## src/rtl/sc_config_sequencer.sv

```systemverilog
// Double-buffered scanconverter config words, applied atomically on a VSYNC falling edge,
// with optional post-apply video mute. Optional readback port: define SC_CFG_READBACK_EN.
module sc_config_sequencer #(
    parameter int unsigned MUTE_FRAMES    = 2,
    parameter int unsigned TIMEOUT_CYCLES = 8000000
) (
    input  logic        PCLK_OUT_i,
    input  logic        reset_n,
    input  logic        cfg_wr_i,
    input  logic [2:0]  cfg_addr_i,
    input  logic [31:0] cfg_wdata_i,
    input  logic        cfg_commit_i,
    input  logic        VSYNC_i,
    output logic [31:0] h_out_config_o,
    output logic [31:0] h_out_config2_o,
    output logic [31:0] v_out_config_o,
    output logic [31:0] v_out_config2_o,
    output logic [31:0] xy_out_config_o,
    output logic [31:0] misc_config_o,
    output logic [31:0] sl_config_o,
    output logic [31:0] sl_config2_o,
    output logic        cfg_busy_o,
    output logic        cfg_applied_o,
    output logic        cfg_err_o,
    output logic        mute_o
`ifdef SC_CFG_READBACK_EN
    ,
    output logic [31:0] cfg_rdata_o
`endif
);

    typedef enum logic [1:0] {
        ST_IDLE,
        ST_ARMED,
        ST_APPLY,
        ST_HOLD
    } state_e;

    localparam logic [23:0] TIMEOUT_LAST = 24'(TIMEOUT_CYCLES - 1);
    localparam logic [3:0]  MUTE_CNT     = 4'(MUTE_FRAMES);
    localparam logic        MUTE_EN      = (MUTE_FRAMES > 0);

    state_e      state_q, state_d;
    logic [31:0] staging_q [8];
    logic [31:0] staging_d [8];
    logic [31:0] active_q  [8];
    logic [31:0] active_d  [8];
    logic [23:0] tmo_cnt_q, tmo_cnt_d;
    logic [3:0]  frame_cnt_q, frame_cnt_d;
    logic        vs_prev_q;
    logic        deferred_q, deferred_d;
    logic        applied_q, applied_d;
    logic        err_q, err_d;
    logic        mute_q, mute_d;
    logic        vs_edge;
    logic [3:0]  frame_cnt_nxt;

    assign vs_edge       = vs_prev_q & ~VSYNC_i;
    assign frame_cnt_nxt = (frame_cnt_q == 4'hF) ? 4'hF : frame_cnt_q + 4'd1;

    // NOTE: every variable gets a default before the case so no path leaves it unassigned (no latches).
    always_comb begin
        state_d     = state_q;
        staging_d   = staging_q;
        active_d    = active_q;
        tmo_cnt_d   = tmo_cnt_q;
        frame_cnt_d = frame_cnt_q;
        deferred_d  = deferred_q;
        applied_d   = 1'b0;
        err_d       = 1'b0;
        mute_d      = mute_q;

        unique case (state_q)
            ST_IDLE: begin
                if (cfg_wr_i) staging_d[cfg_addr_i] = cfg_wdata_i;
                if (cfg_commit_i) begin
                    state_d   = ST_ARMED;
                    tmo_cnt_d = '0;
                end
            end
            ST_ARMED: begin
                if (cfg_wr_i) err_d = 1'b1;
                if (vs_edge || tmo_cnt_q == TIMEOUT_LAST) begin
                    state_d   = ST_APPLY;
                    active_d  = staging_q;
                    applied_d = 1'b1;
                    mute_d    = MUTE_EN;
                    if (!vs_edge) err_d = 1'b1;
                end else if (tmo_cnt_q != '1) begin
                    tmo_cnt_d = tmo_cnt_q + 24'd1;
                end
            end
            ST_APPLY: begin
                if (cfg_wr_i) staging_d[cfg_addr_i] = cfg_wdata_i;
                frame_cnt_d = '0;
                if (MUTE_EN) begin
                    state_d    = ST_HOLD;
                    deferred_d = cfg_commit_i;
                end else if (cfg_commit_i) begin
                    state_d   = ST_ARMED;
                    tmo_cnt_d = '0;
                end else begin
                    state_d = ST_IDLE;
                end
            end
            ST_HOLD: begin
                if (cfg_wr_i) staging_d[cfg_addr_i] = cfg_wdata_i;
                if (cfg_commit_i) deferred_d = 1'b1;
                if (vs_edge) begin
                    frame_cnt_d = frame_cnt_nxt;
                    // A commit seen while muted is carried straight into ARMED on exit.
                    if (frame_cnt_nxt == MUTE_CNT) begin
                        mute_d     = 1'b0;
                        deferred_d = 1'b0;
                        tmo_cnt_d  = '0;
                        state_d    = (deferred_q || cfg_commit_i) ? ST_ARMED : ST_IDLE;
                    end
                end
            end
            default: state_d = ST_IDLE;
        endcase
    end

    // NOTE: staging/active arrays are real config registers whose reset value is defined, so they are reset.
    always_ff @(posedge PCLK_OUT_i or negedge reset_n) begin
        if (!reset_n) begin
            state_q     <= ST_IDLE;
            for (int i = 0; i < 8; i++) begin
                staging_q[i] <= '0;
                active_q[i]  <= '0;
            end
            tmo_cnt_q   <= '0;
            frame_cnt_q <= '0;
            vs_prev_q   <= 1'b1;
            deferred_q  <= 1'b0;
            applied_q   <= 1'b0;
            err_q       <= 1'b0;
            mute_q      <= 1'b0;
        end else begin
            state_q     <= state_d;
            staging_q   <= staging_d;
            active_q    <= active_d;
            tmo_cnt_q   <= tmo_cnt_d;
            frame_cnt_q <= frame_cnt_d;
            vs_prev_q   <= VSYNC_i;
            deferred_q  <= deferred_d;
            applied_q   <= applied_d;
            err_q       <= err_d;
            mute_q      <= mute_d;
        end
    end

    assign h_out_config_o  = active_q[0];
    assign h_out_config2_o = active_q[1];
    assign v_out_config_o  = active_q[2];
    assign v_out_config2_o = active_q[3];
    assign xy_out_config_o = active_q[4];
    assign misc_config_o   = active_q[5];
    assign sl_config_o     = active_q[6];
    assign sl_config2_o    = active_q[7];
    assign cfg_busy_o      = (state_q == ST_ARMED) | deferred_q;
    assign cfg_applied_o   = applied_q;
    assign cfg_err_o       = err_q;
    assign mute_o          = mute_q;

`ifdef SC_CFG_READBACK_EN
    logic [31:0] rdata_q, rdata_d;

    always_comb begin
        rdata_d = active_q[cfg_addr_i];
    end

    always_ff @(posedge PCLK_OUT_i or negedge reset_n) begin
        if (!reset_n) rdata_q <= '0;
        else          rdata_q <= rdata_d;
    end

    assign cfg_rdata_o = rdata_q;
`endif

endmodule
```

## config.mk

```make
export PLATFORM = ihp-sg13g2
export DESIGN_NAME = sc_config_sequencer
export DESIGN_NICKNAME = d
export VERILOG_FILES = /design/src/rtl/sc_config_sequencer.sv
export SDC_FILE = /design/constraint.sdc
export NUM_CORES = 1
export LEC_CHECK = 0
export ABC_AREA = 1
export BUFFER_PORTS_ARGS = -buffer_cell sg13g2_buf_2
export CORE_MARGIN = 22
export CORE_UTILIZATION = 56
export CTS_CLUSTER_SIZE = 7
export DETAILED_ROUTE_END_ITERATION = 12
export GPL_ROUTABILITY_DRIVEN = 0
export PLACE_DENSITY = 0.88
export SYNTH_ARGS = -nofsm -noshare
export SYNTH_HDL_FRONTEND = slang
export SYNTH_SLANG_ARGS = --single-unit
```

## constraint.sdc

```tcl
create_clock -name PCLK_OUT_i -period 2.3 [get_ports PCLK_OUT_i]
set_clock_uncertainty 0.2 [all_clocks]
set_input_delay 0.69 -clock PCLK_OUT_i [delete_from_list [all_inputs] [get_ports PCLK_OUT_i]]
set_output_delay 0.69 -clock PCLK_OUT_i [all_outputs]
set_load 0.03 [all_outputs]
```

## ihp-sg13g2_excerpts/config.mk

```make
# Excerpt of ihp-sg13g2/config.mk
# The design's config.mk overrides what is set with ?=.
export DONT_USE_CELLS += \
sg13g2_lgcp_1 \
sg13g2_sighold \
sg13g2_slgcp_1 \
sg13g2_dfrbp_2
export IO_PLACER_V ?= Metal2
export IO_PLACER_H ?= Metal3
export MIN_ROUTING_LAYER    ?= Metal2
export MAX_ROUTING_LAYER    ?= Metal5
```

## ihp-sg13g2_excerpts/tech.lef

```lef
# Excerpt of ihp-sg13g2/lef/sg13g2_tech.lef
LAYER Metal2
  TYPE ROUTING ;
  DIRECTION VERTICAL ;
  PITCH 0.48 ;
  WIDTH 0.20 ;
END Metal2
LAYER Metal3
  TYPE ROUTING ;
  DIRECTION HORIZONTAL ;
  PITCH 0.42 ;
  WIDTH 0.20 ;
END Metal3
LAYER Metal4
  TYPE ROUTING ;
  DIRECTION VERTICAL ;
  PITCH 0.48 ;
  WIDTH 0.20 ;
END Metal4
LAYER Metal5
  TYPE ROUTING ;
  DIRECTION HORIZONTAL ;
  PITCH 0.42 ;
  WIDTH 0.20 ;
END Metal5
# Excerpt of ihp-sg13g2/lef/sg13g2_stdcell.lef
SITE CoreSite
  CLASS CORE ;
  SIZE 0.48 BY 3.78 ;
END CoreSite
```

## ihp-sg13g2_excerpts/setRC.tcl

```tcl
# Excerpt of ihp-sg13g2/setRC.tcl
# kohm/um and pF/um, for estimates until the routed wires are extracted.
set_layer_rc -layer Metal2 -resistance 2.53519E-03 -capacitance 1.69121E-04
set_layer_rc -layer Metal3 -resistance 1.54329E-03 -capacitance 1.82832E-04
set_layer_rc -layer Metal4 -resistance 6.31424E-04 -capacitance 1.66454E-04
set_layer_rc -layer Metal5 -resistance 6.84051E-04 -capacitance 8.57431E-05
set_wire_rc -signal -resistance 2.07259E-03 -capacitance 1.73072E-04
set_wire_rc -clock -resistance 2.48603E-03 -capacitance 1.44812E-04
```

## ihp-sg13g2_excerpts/cells.lib

```liberty
/* An excerpt, not the whole library; the values are those that the flow read. It holds, for a
   selection of cell families, the type with the most instances after synthesis. It also covers part
   of the worst setup path after layout. Delay tables are given for some arcs of that path, cut to
   the rows and columns near its slews and loads. Everything else is left out. */
/* ihp-sg13g2/lib/sg13g2_stdcell_typ_1p20V_25C.lib */
library (sg13g2_stdcell_typ_1p20V_25C) {
  delay_model : table_lookup;
  capacitive_load_unit (1,pf);
  leakage_power_unit : "1pW";
  time_unit : "1ns";
  voltage_unit : "1V";
  input_threshold_pct_fall : 50;
  input_threshold_pct_rise : 50;
  nom_temperature : 25;
  nom_voltage : 1.2;
  output_threshold_pct_fall : 50;
  output_threshold_pct_rise : 50;
  slew_lower_threshold_pct_fall : 20;
  slew_lower_threshold_pct_rise : 20;
  slew_upper_threshold_pct_fall : 80;
  slew_upper_threshold_pct_rise : 80;
  operating_conditions (sg13g2_stdcell_typ_1p20V_25C) {
    process : 1;
    temperature : 25;
    voltage : 1.2;
  }
  lu_table_template (TIMING_DELAY_7x7ds1) {
    variable_1 : input_net_transition;
    variable_2 : total_output_net_capacitance;
  }
  cell (sg13g2_dfrbpq_1) {
    area : 48.9888;
    cell_leakage_power : 510.516;
    pin (Q) {
      direction : "output";
      function : "IQ";
      timing () {
        related_pin : "CLK";
        timing_sense : non_unate;
        timing_type : rising_edge;
        cell_rise (TIMING_DELAY_7x7ds1) {
          index_1 ("0.0186, 0.0966");
          index_2 ("0.001, 0.0234");
          values ( \
            "0.156312, 0.221556", \
            "0.193883, 0.259702" \
          );
        }
      }
    }
    pin (CLK) {
      direction : "input";
      capacitance : 0.00276968;
    }
    pin (D) {
      direction : "input";
      capacitance : 0.00141962;
    }
    pin (RESET_B) {
      direction : "input";
      capacitance : 0.00508666;
    }
    ff (IQ,IQN) {
      clear : "RESET_B'";
      clocked_on : "CLK";
      next_state : "D";
    }
  }
  cell (sg13g2_mux2_1) {
    area : 18.144;
    cell_leakage_power : 246.339;
    pin (X) {
      direction : "output";
      function : "(!S*A0)+(S*A1)";
    }
    pin (A0) {
      direction : "input";
      capacitance : 0.00278055;
    }
    pin (A1) {
      direction : "input";
      capacitance : 0.00288461;
    }
    pin (S) {
      direction : "input";
      capacitance : 0.00505031;
    }
  }
  cell (sg13g2_nand2_1) {
    area : 7.2576;
    cell_leakage_power : 81.2456;
    pin (Y) {
      direction : "output";
      function : "!(A*B)";
      timing () {
        related_pin : "A";
        timing_sense : negative_unate;
        timing_type : combinational;
        cell_fall (TIMING_DELAY_7x7ds1) {
          index_1 ("0.0186, 0.0966, 0.174");
          index_2 ("0.001, 0.0234, 0.039");
          values ( \
            "0.0301493, 0.124142, 0.187883", \
            "0.0529312, 0.165599, 0.230177", \
            "0.0657727, 0.201198, 0.27019" \
          );
        }
      }
    }
    pin (A) {
      direction : "input";
      capacitance : 0.00288593;
    }
    pin (B) {
      direction : "input";
      capacitance : 0.00297812;
    }
  }
  cell (sg13g2_nand3_1) {
    area : 9.072;
    pin (Y) {
      direction : "output";
      function : "!(A*B*C)";
      timing () {
        related_pin : "A";
        timing_sense : negative_unate;
        timing_type : combinational;
        cell_rise (TIMING_DELAY_7x7ds1) {
          index_1 ("0.0186, 0.0966, 0.174");
          index_2 ("0.001, 0.0234");
          values ( \
            "0.0256186, 0.0893872", \
            "0.0492942, 0.132368", \
            "0.0610425, 0.166523" \
          );
        }
        cell_fall (TIMING_DELAY_7x7ds1) {
          index_1 ("0.0966, 0.174");
          index_2 ("0.001, 0.0234, 0.039");
          values ( \
            "0.0694206, 0.217081, 0.310674", \
            "0.0856332, 0.252329, 0.347774" \
          );
        }
      }
    }
    pin (A) {
      direction : "input";
      capacitance : 0.00287977;
    }
    pin (B) {
      direction : "input";
      capacitance : 0.00300949;
    }
    pin (C) {
      direction : "input";
      capacitance : 0.00297917;
    }
  }
  cell (sg13g2_nand4_1) {
    area : 10.8864;
    pin (Y) {
      direction : "output";
      function : "!(A*B*C*D)";
      timing () {
        related_pin : "A";
        timing_sense : negative_unate;
        timing_type : combinational;
        cell_fall (TIMING_DELAY_7x7ds1) {
          index_1 ("0.0966, 0.174, 0.3294, 0.6408");
          index_2 ("0.001, 0.0234");
          values ( \
            "0.0832838, 0.269501", \
            "0.101703, 0.302745", \
            "0.128065, 0.362824", \
            "0.166688, 0.458366" \
          );
        }
      }
    }
    pin (A) {
      direction : "input";
      capacitance : 0.00287103;
    }
    pin (B) {
      direction : "input";
      capacitance : 0.00301034;
    }
    pin (C) {
      direction : "input";
      capacitance : 0.00302907;
    }
    pin (D) {
      direction : "input";
      capacitance : 0.00299934;
    }
  }
  cell (sg13g2_nor2b_2) {
    area : 12.7008;
    pin (Y) {
      direction : "output";
      function : "!(A+!B_N)";
      timing () {
        related_pin : "A";
        timing_sense : negative_unate;
        timing_type : combinational;
        cell_fall (TIMING_DELAY_7x7ds1) {
          index_1 ("0.0966, 0.174");
          index_2 ("0.001, 0.0468");
          values ( \
            "0.0392955, 0.122412", \
            "0.0494213, 0.157155" \
          );
        }
      }
    }
    pin (A) {
      direction : "input";
      capacitance : 0.00567165;
    }
    pin (B_N) {
      direction : "input";
      capacitance : 0.00268047;
    }
  }
  cell (sg13g2_nor3_1) {
    area : 9.072;
    pin (Y) {
      direction : "output";
      function : "!(A+B+C)";
      timing () {
        related_pin : "C";
        timing_sense : negative_unate;
        timing_type : combinational;
        cell_rise (TIMING_DELAY_7x7ds1) {
          index_1 ("0.0186, 0.0966, 0.174, 0.3294, 0.6408");
          index_2 ("0.001, 0.0234, 0.039");
          values ( \
            "0.05497, 0.255903, 0.392517", \
            "0.079928, 0.28532, 0.42247", \
            "0.0963977, 0.315647, 0.452484", \
            "0.11943, 0.375461, 0.516709", \
            "0.152682, 0.473243, 0.633798" \
          );
        }
      }
    }
    pin (A) {
      direction : "input";
      capacitance : 0.00301098;
    }
    pin (B) {
      direction : "input";
      capacitance : 0.00302226;
    }
    pin (C) {
      direction : "input";
      capacitance : 0.00289876;
    }
  }
  cell (sg13g2_o21ai_1) {
    area : 9.072;
    cell_leakage_power : 126.64;
    pin (Y) {
      direction : "output";
      function : "!((A1+A2)*B1)";
    }
    pin (A1) {
      direction : "input";
      capacitance : 0.00337155;
    }
    pin (A2) {
      direction : "input";
      capacitance : 0.0033406;
    }
    pin (B1) {
      direction : "input";
      capacitance : 0.00320963;
    }
  }
}
```

* The excerpt's cells in the synthesized netlist
** Cells by type
- dfrbpq_1 :: number 547, total area 26796.9 µm²
- nand2_1 :: number 305, total area 2213.6 µm²
- o21ai_1 :: number 286, total area 2594.6 µm²
- mux2_1 :: number 256, total area 4644.9 µm²
- nand3_1 :: number 23, total area 208.7 µm²
- nand4_1 :: number 9, total area 98.0 µm²
- nor3_1 :: number 9, total area 81.6 µm²
- nor2b_2 :: number 1, total area 12.7 µm²
- types not in the excerpt (16) :: number 240, total area 1838.0 µm²
- all cells :: number 1676, total area 38488.9 µm²

* Cell delays on the worst setup path of the routed design
Loads are pin plus wire capacitance. Wire resistance can move a delay away from a plain table lookup.
** Launch
- Path kind :: register to register
- Launch clock arrival :: 0.4055 ns
** Arc by arc
- dfrbpq_1 :: pins CLK->Q, edges rise->rise, input wire delay 0.0000 ns, slew at the input 0.0239 ns, fanout 5, load capacitance 0.0221 pF, arc delay 0.2202 ns
- nand2_1 :: pins A->Y, edges rise->fall, input wire delay 0.0003 ns, slew at the input 0.0968 ns, fanout 2, load capacitance 0.0088 pF, arc delay 0.0922 ns
- nor3_1 :: pins C->Y, edges fall->rise, input wire delay 0.0001 ns, slew at the input 0.0716 ns, fanout 2, load capacitance 0.0080 pF, arc delay 0.1354 ns
- nand4_1 :: pins A->Y, edges rise->fall, input wire delay 0.0001 ns, slew at the input 0.1384 ns, fanout 3, load capacitance 0.0134 pF, arc delay 0.2011 ns
- nor3_1 :: pins C->Y, edges fall->rise, input wire delay 0.0000 ns, slew at the input 0.1868 ns, fanout 2, load capacitance 0.0113 pF, arc delay 0.2003 ns
- nand4_1 :: pins A->Y, edges rise->fall, input wire delay 0.0001 ns, slew at the input 0.1900 ns, fanout 2, load capacitance 0.0115 pF, arc delay 0.2002 ns
- nor3_1 :: pins C->Y, edges fall->rise, input wire delay 0.0001 ns, slew at the input 0.1802 ns, fanout 2, load capacitance 0.0091 pF, arc delay 0.1772 ns
- nand3_1 :: pins A->Y, edges rise->fall, input wire delay 0.0000 ns, slew at the input 0.1648 ns, fanout 4, load capacitance 0.0166 pF, arc delay 0.1983 ns
- nor3_1 :: pins C->Y, edges fall->rise, input wire delay 0.0002 ns, slew at the input 0.1842 ns, fanout 1, load capacitance 0.0066 pF, arc delay 0.1532 ns
- nor2b_2 :: pins A->Y, edges rise->fall, input wire delay 0.0000 ns, slew at the input 0.1385 ns, fanout 6, load capacitance 0.0266 pF, arc delay 0.0986 ns
- nand3_1 :: pins A->Y, edges fall->rise, input wire delay 0.0002 ns, slew at the input 0.0732 ns, fanout 1, load capacitance 0.0063 pF, arc delay 0.0606 ns
- nand2_1 :: pins A->Y, edges rise->fall, input wire delay 0.0001 ns, slew at the input 0.0554 ns, fanout 1, load capacitance 0.0024 pF, arc delay 0.0472 ns
** End of the path
- Data arrival time :: 2.1913 ns
- Data required time :: 2.3871 ns
- Path slack :: 0.1958 ns

==> metrics.md <==
| Metric | Value |
|---|---|
| Clk buf depth | `3` |
| Fraction of layout cells with a size suffix above 1 | `0.216` |
| Critical path's slowest cell | `dfrbpq_1` |
| Max-fanout violation count | `1` |
| Synthesized area per cell | `23.0 sq um` |
| WP data arrival | `2.19 ns` |
| Power Dens Cells | `776 nW/um^2` |
| Overall die height | `306 um` |
| Power share of the sequential group | `0.557` |
| Slew Viols, Final | `0` |
| Worst Path Required | `2.39 ns` |
| Crit path buffers/inverters | `0` |
| Final period util | `0.915` |
| Number of synthesized register bits | `547` |
| Internal power | `27.7 mW` |
| VDD IR max | `12.1 mV` |
| Die Area | `93,700 sq um` |
| Violated checks | `fanout limit` |
| Clock tree from TritonCTS | `done` |
| 1st-iter DRT viols | `881` |
| R2R setup slack | `0.20 ns` |
| Slew Limit Headroom | `0.863` |
| Routed WL | `81,900 um` |
| CTS Root Buffer Type | `buf_8` |
| DP Area | `42,700 sq um` |
| Tap cells | `0` |
| Biggest area consumer among synthesized cells | `dfrbpq_1` |
| Critical setup path kind | `reg -> reg` |
| Switching part of the total | `0.243` |
| Synthesized Nets | `1,716` |
| Net Switching | `8.89 mW` |
| Die width | `306 um` |
| Post-Place Setup Slack | `0.0494 ns` |
| Post-DP HPWL | `59,700 um` |
| Register area share after synthesis | `0.696` |
| DR pass1 iterations | `4` |
| Wire per inst | `36.3 um` |
| Min cycle time layout | `2.10 ns` |
| HP Class | `reg -> reg` |
| Largest family of logic cells by synthesized area | `multiplexers` |
| Fillers | `2,661` |
| F_max | `475 MHz` |
| Max-cap viol count | `0` |
| Max incr delay on CP | `0.22 ns` |
| Worst-path maximum fanout | `6` |
| DR DRC count | `0` |
| Layout area overhead | `22.6%` |
| Clock power frac | `0.247` |
| Commonest non-fill, non-tap cells in the layout | `dfrbpq_1, buf_2, nand2_1` |
| Final instance area | `47,200 sq um` |
| # setup viols final | `0` |
| Gate Count Post-Synth | `1,676` |
| Post-synthesis compound-gate area fraction | `0.0718` |
| Ranking of synthesized cells by area | `dfrbpq_1, mux2_1, o21ai_1` |
| Sink Count | `547` |
| Simple-gate share of the synthesized area | `0.0789` |
| Placed Cells | `2,155` |
| Synth unique cells | `24` |
| Pin count of the biggest net entering global routing | `17` |
| CP top delay family | `simple AND/OR/NAND/NOR gates` |
| Worst-Skew Late Latency | `0.41 ns` |
| Status | `finished, violations left` |
| Fin cells | `2,256` |
| Critical path cell sequence | `nand2_1, nor3_1, nand4_1, nor3_1, nand4_1, nor3_1, nand3_1, nor3_1, nor2b_2, nand3_1, nand2_1` |
| Worst-path clk slew | `0.02 ns` |
| Leakage | `1770 nW` |
| Initial Util | `0.563` |
| Syn. warnings | `1` |
| Synth Cell Area | `38,500 sq um` |
| Power, Total | `36.6 mW` |
| CTS H-Tree Depth | `4` |
| Nets@finish | `2,295` |
| Crit end category | `flip-flop` |
| Share of the synthesized area in the top cell type | `0.696` |
| Initial antenna violation count | `0` |
| Commonest non-fill, non-tap cell in the layout | `dfrbpq_1` |
| Primary FF master, synth | `dfrbpq_1` |
| Vias in the first global route | `15,200` |
| Port buffer count | `299` |
| WHS | `0.0888 ns` |
| CP most frequent cell | `nor3_1` |
| IO Pins | `300` |
| DR vias | `15,000` |
| Num rows | `69` |
| Final worst slack | `0.196 ns` |
| Worst Max-Slew Pin Slew | `0.343 ns` |
| Vias/cell | `6.65` |
| Core area | `68,400 sq um` |
| Total GRT Usage | `0.112` |
| # diodes | `0` |
| Routed Antenna Nets | `0` |
| CP Launch Type | `flip-flop` |
| Proportion of synthesized area in mux cells | `0.121` |
| Post-synthesis xor/xnor area fraction | `0.00113` |
| CTS Buf Count | `96` |
| Combinational share of power | `0.196` |
| First-pass GRT wire length | `121,000 um` |
| Hold Fails Final Rpt | `0` |
| GR Overflow Total | `0` |
-- logic make-up after synthesis --
kind of cell	count (synthesis)
compound gates	304
simple gates	392
mux	256
buf+inv	174
xor+xnor	3
flops	547
-- sequential cells by signal, indices dropped and copies added, names as in the netlist --
| name | count |
|---|---|
| cfg_applied_o | 1 |
| cfg_err_o | 1 |
| deferred_q | 1 |
| frame_cnt_q | 4 |
| h_out_config2_o | 32 |
| h_out_config_o | 32 |
| misc_config_o | 32 |
| mute_o | 1 |
| sl_config2_o | 32 |
| sl_config_o | 32 |
| staging_q | 256 |
| state_q | 2 |
| tmo_cnt_q | 24 |
| v_out_config2_o | 32 |
| v_out_config_o | 32 |
| vs_prev_q | 1 |
| xy_out_config_o | 32 |
-- cell usage after synthesis, types with 3 or more instances --
cell and n:
dfrbpq_1 547, nand2_1 305, o21ai_1 286, mux2_1 256, buf_1 88, inv_1 80
nand3_1 23, nor2_1 19, a21oi_1 17, nand2_2 11, nand4_1 9, nor3_1 9
nand2b_1 7, nor3_2 3, nor4_1 3
-- final timing paths --
kind | startpoint | to | cells past startpoint
max in group asynchronous | reset_n | staging_q[145] | 5
setup reg to reg | tmo_cnt_q[0] | tmo_cnt_q[18] | 11
hold / removal | staging_q[135] | staging_q[135] | 2
setup / recovery | tmo_cnt_q[0] | tmo_cnt_q[18] | 11
min in group asynchronous | reset_n | staging_q[39] | 2
hold reg to reg | staging_q[135] | staging_q[135] | 2
-- routing by layer --
layer,wire (um),up-vias,track usage
Metal1,-,7284,-
Metal2,44200,7291,0.289
Metal3,34700,433,0.167
Metal4,3050,0,0.00366
Metal5,0,-,0
-- repair_timing --
item	4_1_cts	5_1_grt
setup buffers	0	2
resized for setup	0	5
hold buffers	0	0
setup endpoints to repair	0	181
-- per-stage QoR --
step,setup TNS [ns],utilization
after floorplan,0,-
after global placement,0,0.625
after detailed placement,0,0.625
after CTS,0,0.690
after global routing,-0.0239,0.690
final,0,0.690
-- layout make-up --
class                      instances  area, sq um  area share
clock inverter                     1         5.44    0.000115
sequential                       547        26800       0.568
multi-input combinational        955        10500       0.222
clock buffer                      98         4420      0.0937
inverter                          80          435     0.00923
timing repair buffer             575         5030       0.107
-- tightest hold or removal path: stages (launching register included) --
cell      delay, ns
dfrbpq_1       0.17
nand2_1        0.04
o21ai_1        0.04
-- power by group through the flow --
stage	clock network [mW]	logic, mW	registers, mW
global route	9.38	7.69	20.7
CTS	9.06	7.20	20.4
finish	9.04	7.18	20.4
global placement	0	6.79	20.3
floorplan	0	2.89	21.4
detailed placement	0	7.05	20.4
Power figures use the tool's default switching activity.
